<file path="config.mk">
export PLATFORM = asap7
export DESIGN_NAME = binsearch_ctrl
export DESIGN_NICKNAME = d
export VERILOG_FILES = /design/src/rtl/binsearch_ctrl.sv
export SDC_FILE = /design/constraint.sdc
export NUM_CORES = 1
export LEC_CHECK = 0
export BUFFER_PORTS_ARGS = -buffer_cell BUFx3_ASAP7_75t_R
export CORE_UTILIZATION = 45
export CORNER = WC
export CTS_CLUSTER_SIZE = 30
export DETAILED_ROUTE_END_ITERATION = 10
export PLACE_DENSITY_LB_ADDON = 0.12
export SKIP_CTS_REPAIR_TIMING = 1
export SLEW_MARGIN = 20
export SYNTH_ARGS = -nofsm -noshare
export SYNTH_HDL_FRONTEND = slang
export SYNTH_SLANG_ARGS = --single-unit
</file>
<file path="constraint.sdc">
# times in ps, capacitances in fF
create_clock -name clock -period 620 [get_ports clock]
set_input_delay 31 -clock clock [delete_from_list [all_inputs] [get_ports clock]]
set_output_delay 31 -clock clock [all_outputs]
set_load 2 [all_outputs]
</file>
<file path="src/rtl/binsearch_ctrl.sv">
// Binary-search controller over an ascending-sorted, registered-address RAM.
// One probe every three cycles (CALC -> FETCH -> COMPARE); result held until en falls.
module binsearch_ctrl #(
    parameter int VAL_WIDTH  = 8,
    parameter int ADDR_WIDTH = 5
) (
    input  logic                  clock,
    input  logic                  reset,
    input  logic                  en,
    input  logic [VAL_WIDTH-1:0]  A,
    output logic [ADDR_WIDTH-1:0] ram_addr,
    input  logic [VAL_WIDTH-1:0]  ram_q,
    output logic                  F,
    output logic                  NF,
    output logic [ADDR_WIDTH-1:0] F_addr,
    output logic                  done,
    output logic                  hex_en,
    output logic [2:0]            state_dbg
);

    // Request/response: a rising level on en (seen in IDLE) starts one search;
    // done rises with exactly one of F/NF and everything holds until en is low.
    typedef enum logic [2:0] {
        IDLE    = 3'd0,
        CALC    = 3'd1,
        FETCH   = 3'd2,
        COMPARE = 3'd3,
        DONE    = 3'd4
    } state_t;

    state_t                state, state_n;
    logic [ADDR_WIDTH-1:0] lo, lo_n, hi, hi_n;
    logic [ADDR_WIDTH-1:0] ram_addr_n, f_addr_n;
    logic [VAL_WIDTH-1:0]  a_r, a_r_n;
    logic                  f_n, nf_n, done_n, hex_en_n;

    // One extra bit keeps lo+hi from overflowing before the halving.
    logic [ADDR_WIDTH:0]   sum;
    logic [ADDR_WIDTH-1:0] mid;

    assign sum       = {1'b0, lo} + {1'b0, hi};
    assign mid       = sum[ADDR_WIDTH:1];
    assign state_dbg = state;

    always_comb begin
        state_n    = state;
        lo_n       = lo;
        hi_n       = hi;
        a_r_n      = a_r;
        ram_addr_n = ram_addr;
        f_n        = F;
        nf_n       = NF;
        f_addr_n   = F_addr;
        done_n     = done;
        hex_en_n   = hex_en;
        unique case (state)
            IDLE: begin
                if (en) begin
                    a_r_n    = A;
                    lo_n     = '0;
                    hi_n     = '1;
                    f_n      = 1'b0;
                    nf_n     = 1'b0;
                    done_n   = 1'b0;
                    hex_en_n = 1'b0;
                    f_addr_n = '0;
                    state_n  = CALC;
                end
            end
            CALC: begin
                ram_addr_n = mid;
                state_n    = FETCH;
            end
            FETCH: begin
                state_n = COMPARE;
            end
            COMPARE: begin
                if (ram_q == a_r) begin
                    f_n      = 1'b1;
                    f_addr_n = ram_addr;
                    hex_en_n = 1'b1;
                    done_n   = 1'b1;
                    state_n  = DONE;
                end else if (ram_q < a_r) begin
                    // Probing the upper bound and still too small: nothing left to the right.
                    if (ram_addr == hi) begin
                        nf_n    = 1'b1;
                        done_n  = 1'b1;
                        state_n = DONE;
                    end else begin
                        lo_n    = ram_addr + ADDR_WIDTH'(1);
                        state_n = CALC;
                    end
                end else begin
                    if (ram_addr == lo) begin
                        nf_n    = 1'b1;
                        done_n  = 1'b1;
                        state_n = DONE;
                    end else begin
                        hi_n    = ram_addr - ADDR_WIDTH'(1);
                        state_n = CALC;
                    end
                end
            end
            DONE: begin
                // F_addr is deliberately kept so the display can still show it.
                if (!en) begin
                    f_n      = 1'b0;
                    nf_n     = 1'b0;
                    done_n   = 1'b0;
                    hex_en_n = 1'b0;
                    state_n  = IDLE;
                end
            end
            default: state_n = IDLE;
        endcase
    end

    always_ff @(posedge clock) begin
        if (reset) begin
            state    <= IDLE;
            lo       <= '0;
            hi       <= '1;
            a_r      <= '0;
            ram_addr <= '0;
            F        <= 1'b0;
            NF       <= 1'b0;
            F_addr   <= '0;
            done     <= 1'b0;
            hex_en   <= 1'b0;
        end else begin
            state    <= state_n;
            lo       <= lo_n;
            hi       <= hi_n;
            a_r      <= a_r_n;
            ram_addr <= ram_addr_n;
            F        <= f_n;
            NF       <= nf_n;
            F_addr   <= f_addr_n;
            done     <= done_n;
            hex_en   <= hex_en_n;
        end
    end

endmodule

</file>
==> results of run 1 <==
## flip-flops by register name, indices dropped and copies added, names as in the netlist
name	count
hex_en	1
done	1
NF	1
F_addr	5
ram_addr	5
a_r	8
hi	5
lo	5
state_dbg	3
## logic make-up (layout without fill, tap and decap cells)
family                     count (synthesis)  count (layout)  synth area share [%]
AOI/OAI and AO/OA                         55              55                 19.86
buffers and inverters                     61              84                 11.80
DFF                                       34              34                 29.94
and+or+nand+nor                           82              82                 23.29
adders and majority gates                  5               5                 2.862
xor gates and xnor gates                  25              25                 12.24
## per-stage QoR
step	util, %	power, W	worst slack (ps)
floorplan	-	0.0001151	142.5
global placement	49.78	0.0001189	106.0
detailed placement	49.78	0.0001187	100.6
CTS	50.78	0.0001477	91.79
global route	51.59	0.0001530	70.71
finish	51.59	0.0001479	91.12
## per-layer routing
| metal | vias up | global-route usage (%) | share of wire (%) |
|---|---|---|---|
| M7 | - | 0 | 0 |
| M6 | 0 | 0 | 0 |
| M5 | 0 | 1.900 | 2.8 |
| M4 | 25 | 2.702 | 7.8 |
| M3 | 84 | 11.91 | 47 |
| M2 | 1207 | 14.41 | 42 |
| M1 | 898 | - | - |
## cell usage after synthesis (all sizes together) (8+ instances only)
library cell	n	area [um2]
DFFHQN	34	9.914
INV	32	1.400
BUF	29	2.508
NAND2	26	2.274
OA211	19	2.216
XOR2	14	2.245
OR3	11	0.9623
XNOR2	11	1.808
OA21	10	1.021
OR5	10	1.166
AND2	8	0.6998
AO21	8	0.6998
AOI21	8	0.9331
## how the worst min path moves through the flow
stage | end
global placement | F_addr[4]$_SDFFE_PP0P_
global route | F_addr[2]$_SDFFE_PP0P_
detailed placement | F_addr[0]$_SDFFE_PP0P_
floorplan | F_addr[0]$_SDFFE_PP0P_
CTS | F_addr[2]$_SDFFE_PP0P_
finish | F_addr[4]$_SDFFE_PP0P_
## placed cells by master (no fill, tap or decap), types with 10 or more instances in the layout
cell type and instances:
XOR2x2 14, BUFx2 14, DFFHQNx1 34, BUFx3 35, OR5x1 10, NAND2x1 26, OA211x2 19, OR3x1 11
OA21x2 10, INVx1 32
## power by group through the flow
stage	combinational [W]	sequential, W	clock [W]
after floorplan	0.0000518	0.0000634	0
after global placement	0.0000526	0.0000664	0
after detailed placement	0.0000524	0.0000663	0
after CTS	0.0000526	0.0000641	0.0000310
after global routing	0.0000559	0.0000647	0.0000325
final	0.0000532	0.0000641	0.0000306
## cell type report
| type | count | share of cell area, % |
|---|---|---|
| clock buffer | 8 | 1.939 |
| multi-input combinational | 167 | 52.35 |
| inverter | 32 | 3.799 |
| timing repair buffer | 44 | 10.09 |
| tap | 62 | 4.907 |
| sequential | 34 | 26.91 |
## critical path: stages (launching register included)
cell	delay (ps)
DFFHQNx1	116
XNOR2x1	44
OR5x1	85
OR4x2	87
AOI21x1	79
OR5x1	64
OA21x2	32
==> impl_metrics.ini, run 1 <==
[placement]
gp_congestion = 0.5308
dp_hpwl_um = 419.9
placed_area_um2 = 35.55
port_buffers = 35
place_inst = 331

[clocking]
cts-root-buf = BUFx2
cts.sinks = 34
cts_buffers = 5
htree_num_levels = 2
cts_tree = done
clock_latency_ps = 78
ctsLongestPathBuffers = 2
path_clk_slew_ps = 52

[cells_and_area]
multi_input_area_um2 = 19.29
num-nets-final = 307
stdcell_count = 347
seq_area_um2 = 9.914
drive_above_1_share_pct = 43.86
diodes = 0
fillers = 399
syn_to_final_growth_pct = 11.27
final_area_um2 = 36.84

[pwr]
clkPwrFrac_pct = 20.7
combPwrFrac_pct = 36.0
leakagePower_nw = 453.6
swShare_pct = 32.45
p_sw_w = 0.00004798
p_per_area_nw_per_um2 = 4013
p_int_w = 0.00009943
peakVddDrop_uv = 829.3
p_seq_share_pct = 43.4

[critical_path]
crit-reg2reg-launch = a_r[7]$_SDFFE_PP0P_
crit_path_end_kind = register
critPathCapture = hi[0]$_SDFFE_PP1P_
r2r_slack_ps = 91
crit_start = a_r[7]$_SDFFE_PP0P_
timing.critical_path.arrival_ps = 587
critical_path_required_ps = 678
worst-path-max-fanout = 12
reg2reg_depth = 6
criticalPathCategory = register to register
start_kind = register
r2r-end = hi[0]$_SDFFE_PP1P_

[flow_run]
cap_violations = 0

[sta]
max_slew.worst_pin.slew_ps = 215.0
setup_violations = 0
slew_viol_final = 0
finalCritPeriodShare_pct = 85.30
finalHoldViolations = 0
skew_ps = 7.768
fin_setup_tns_ps = 0
min_period_ps = 528.9
whs_ps = 5.046
rsz0062_at_grt = no
max_freq_ghz = 1.891
max_slew_margin_pct = 32.82

[global_routing]
grt_pass1_wl_um = 913
first_global_vias = 2051
grt_overflow = 0
grt_max_degree = 21
grt_use_total_pct = 6.345

[synth]
synth_area_um2 = 33.11
netlist-cell-type-count = 33
syn_nets = 285
ys_seq_area_share_pct = 29.94
syn_inst = 262
synth.avg_cell_area_um2 = 0.1264
ys_warn_count = 1
async_flop_share_pct = 0
ys.flop_type = DFFHQNx1
ys_ff_latch = 34

[floorplan]
design.portCount = 36
initial_core_util_pct = 46.37
core_um2 = 71.41
rows = 31
die_w_um = 10.58
die_h_um = 10.58
dieArea_um2 = 111.9

[detailed_routing]
routed_via_density = 6.380
wirelength_um = 567
ant_nets = 0
wl_m4_um = 44
dr_wl_m3_um = 267
vias = 2214
wl_m2_um = 239
drtPass1Iterations = 4
drtIter0Drc = 42
drc = 0
avgRoutedWirePerCell_um = 1.634

[min_path]
whs_path_depth = 3
worstHoldStart = reset
hold_path.class = primary input to register

[status]
status = completed
No activity file was read; power rests on OpenSTA's default activity.
==> run 2, diff against run 1 <==
--- a/config.mk
+++ b/config.mk
@@ -10,7 +10,8 @@
 export CORNER = WC
 export CTS_CLUSTER_SIZE = 30
 export DETAILED_ROUTE_END_ITERATION = 10
-export PLACE_DENSITY_LB_ADDON = 0.12
+export MAX_ROUTING_LAYER = M5
+export PLACE_DENSITY = 0.71
 export SKIP_CTS_REPAIR_TIMING = 1
 export SLEW_MARGIN = 20
 export SYNTH_ARGS = -nofsm -noshare
==> run 2 against run 1 <==
Against the previous run:
- fmax is 0.26% lower
- clock-buffer cell count stayed put
- sequential power hardly changed
- critical path type unchanged
==> impl_metrics.ini, run 2 (synthesized netlist as in run 1, its figures left out) <==
[status]
status = completed

[cells_and_area]
multi_input_area_um2 = 19.29
fillers = 374
diodes = 0
final_common_cell = BUFx3
num-nets-final = 307
drive_above_1_share_pct = 43.86
largest_reg_flops = 8
seq_area_um2 = 9.914
regMostFlops = a_r
layout_common_cells = BUFx3 (35), DFFHQNx1 (34), INVx1 (32), NAND2x1 (26), OA211x2 (19)
utilization_pct = 51.59
syn_to_final_growth_pct = 11.27

[min_path]
hold_path.class = primary input to register
worstHoldStart = reset
whs_path_depth = 3
hold_path_end = F_addr[1]$_SDFFE_PP0P_

[critical_path]
crit-reg2reg-launch = a_r[7]$_SDFFE_PP0P_
path_cells = XNOR2x1 > OR5x1 > OR4x2 > AOI21x1 > OR5x1 > OA21x2
path_common_cell = OR5x1
crit_family = simple AND/OR/NAND/NOR gates
slowest_stage = DFFHQNx1
critical_path_required_ps = 677
reg2reg_depth = 6
r2r-end = hi[3]$_SDFFE_PP1P_
r2r_slack_ps = 90
worst-path-max-fanout = 12
start_kind = register
criticalPathCategory = register to register
timing.critical_path.arrival_ps = 587
worst-path-buf-inv = 0
crit_path_end_kind = register
slowest_delay_ps = 116

[sta]
rsz0062_at_grt = no
whs_ps = 9.028
skew_ps = 7.507
slew_viol_final = 0
max_slew.worst_pin.slew_ps = 217.1
finalHoldViolations = 0
min_period_ps = 530.3
max_slew_margin_pct = 32.16
setup_violations = 0
fin_setup_tns_ps = 0
setup_ws_ps = 89.73
max_freq_ghz = 1.886
finalCritPeriodShare_pct = 85.53

[floorplan]
rows = 31
design.portCount = 36
initial_core_util_pct = 46.37
die_w_um = 10.58
core_um2 = 71.41
die_h_um = 10.58
dieArea_um2 = 111.9

[placement]
gp_congestion = 0.5449
port_buffers = 35
dp_hpwl_um = 413.7
dp_slack_ps = 102.2

[flow_run]
cap_violations = 0

[global_routing]
grt_use_total_pct = 8.350
grt_max_degree = 18
first_global_vias = 2053
grt_pass1_wl_um = 919
grt_overflow = 0

[detailed_routing]
vias = 2259
wirelength_um = 573
routed_via_density = 6.510
drc = 0
drtPass1Iterations = 2
drtIter0Drc = 43
avgRoutedWirePerCell_um = 1.651
ant_nets = 0

[clocking]
cts_tree = done
cts_buffers = 5
ctsLongestPathBuffers = 2
htree_num_levels = 2
cts.sinks = 34
clock_latency_ps = 77
cts-root-buf = BUFx2
path_clk_slew_ps = 50

[pwr]
leakagePower_nw = 453.6
peakVddDrop_uv = 790.6
p_per_area_nw_per_um2 = 4013
[run 2: routing by layer]
metal  vias up  track usage (%)  part of all wire, %  routed length [um]
M1         899                -                    -                   -
M2        1226            15.34                   41                 233
M3         109            11.44                   45                 258
M4          25            2.081                  9.1                  52
M5           0            2.584                  4.9                  28
M6           0                -                    0                   0
M7           -                -                    0                   0
[run 2: worst max path at each step]
| stage | start | to | slack (ps) | depth (start not counted) |
|---|---|---|---|---|
| after global placement | a_r[7]$_SDFFE_PP0P_ | hi[0]$_SDFFE_PP1P_ | 109 | 6 |
| final | a_r[7]$_SDFFE_PP0P_ | hi[3]$_SDFFE_PP1P_ | 90 | 6 |
| after global routing | a_r[7]$_SDFFE_PP0P_ | hi[4]$_SDFFE_PP1P_ | 74 | 6 |
| after detailed placement | a_r[7]$_SDFFE_PP0P_ | hi[0]$_SDFFE_PP1P_ | 102 | 6 |
| after CTS | a_r[7]$_SDFFE_PP0P_ | hi[0]$_SDFFE_PP1P_ | 93 | 6 |
| after floorplan | a_r[7]$_SDFFE_PP0P_ | F_addr[4]$_SDFFE_PP0P_ | 143 | 7 |
[run 2: tightest hold or removal path: stages]
cell and delay, ps:
BUFx2 19, BUFx3 42, AOI21x1 20
[run 2: area by class of cell]
cell class                      instances  share of cell area (%)
Clock buffer                            8                   1.939
Multi-Input combinational cell        167                   52.35
Tap cell                               62                   4.907
Inverter                               32                   3.799
Sequential cell                        34                   26.91
Timing Repair Buffer                   44                   10.09
[run 2: through the flow]
| step | cell area (um2) | cells | power [W] |
|---|---|---|---|
| floorplan | 33.11 | 262 | 0.0001151 |
| global placement | 35.55 | 331 | 0.0001185 |
| detailed placement | 35.55 | 331 | 0.0001187 |
| CTS | 36.26 | 339 | 0.0001477 |
| global route | 36.84 | 347 | 0.0001532 |
| finish | 36.84 | 347 | 0.0001479 |
[run 2: power breakdown]
| group | total, W | internal, W | switching, W |
|---|---|---|---|
| Clock | 0.0000304 | 0.0000133 | 0.0000171 |
| Sequential | 0.0000642 | 0.0000573 | 0.00000687 |
| Combinational | 0.0000532 | 0.0000289 | 0.0000240 |
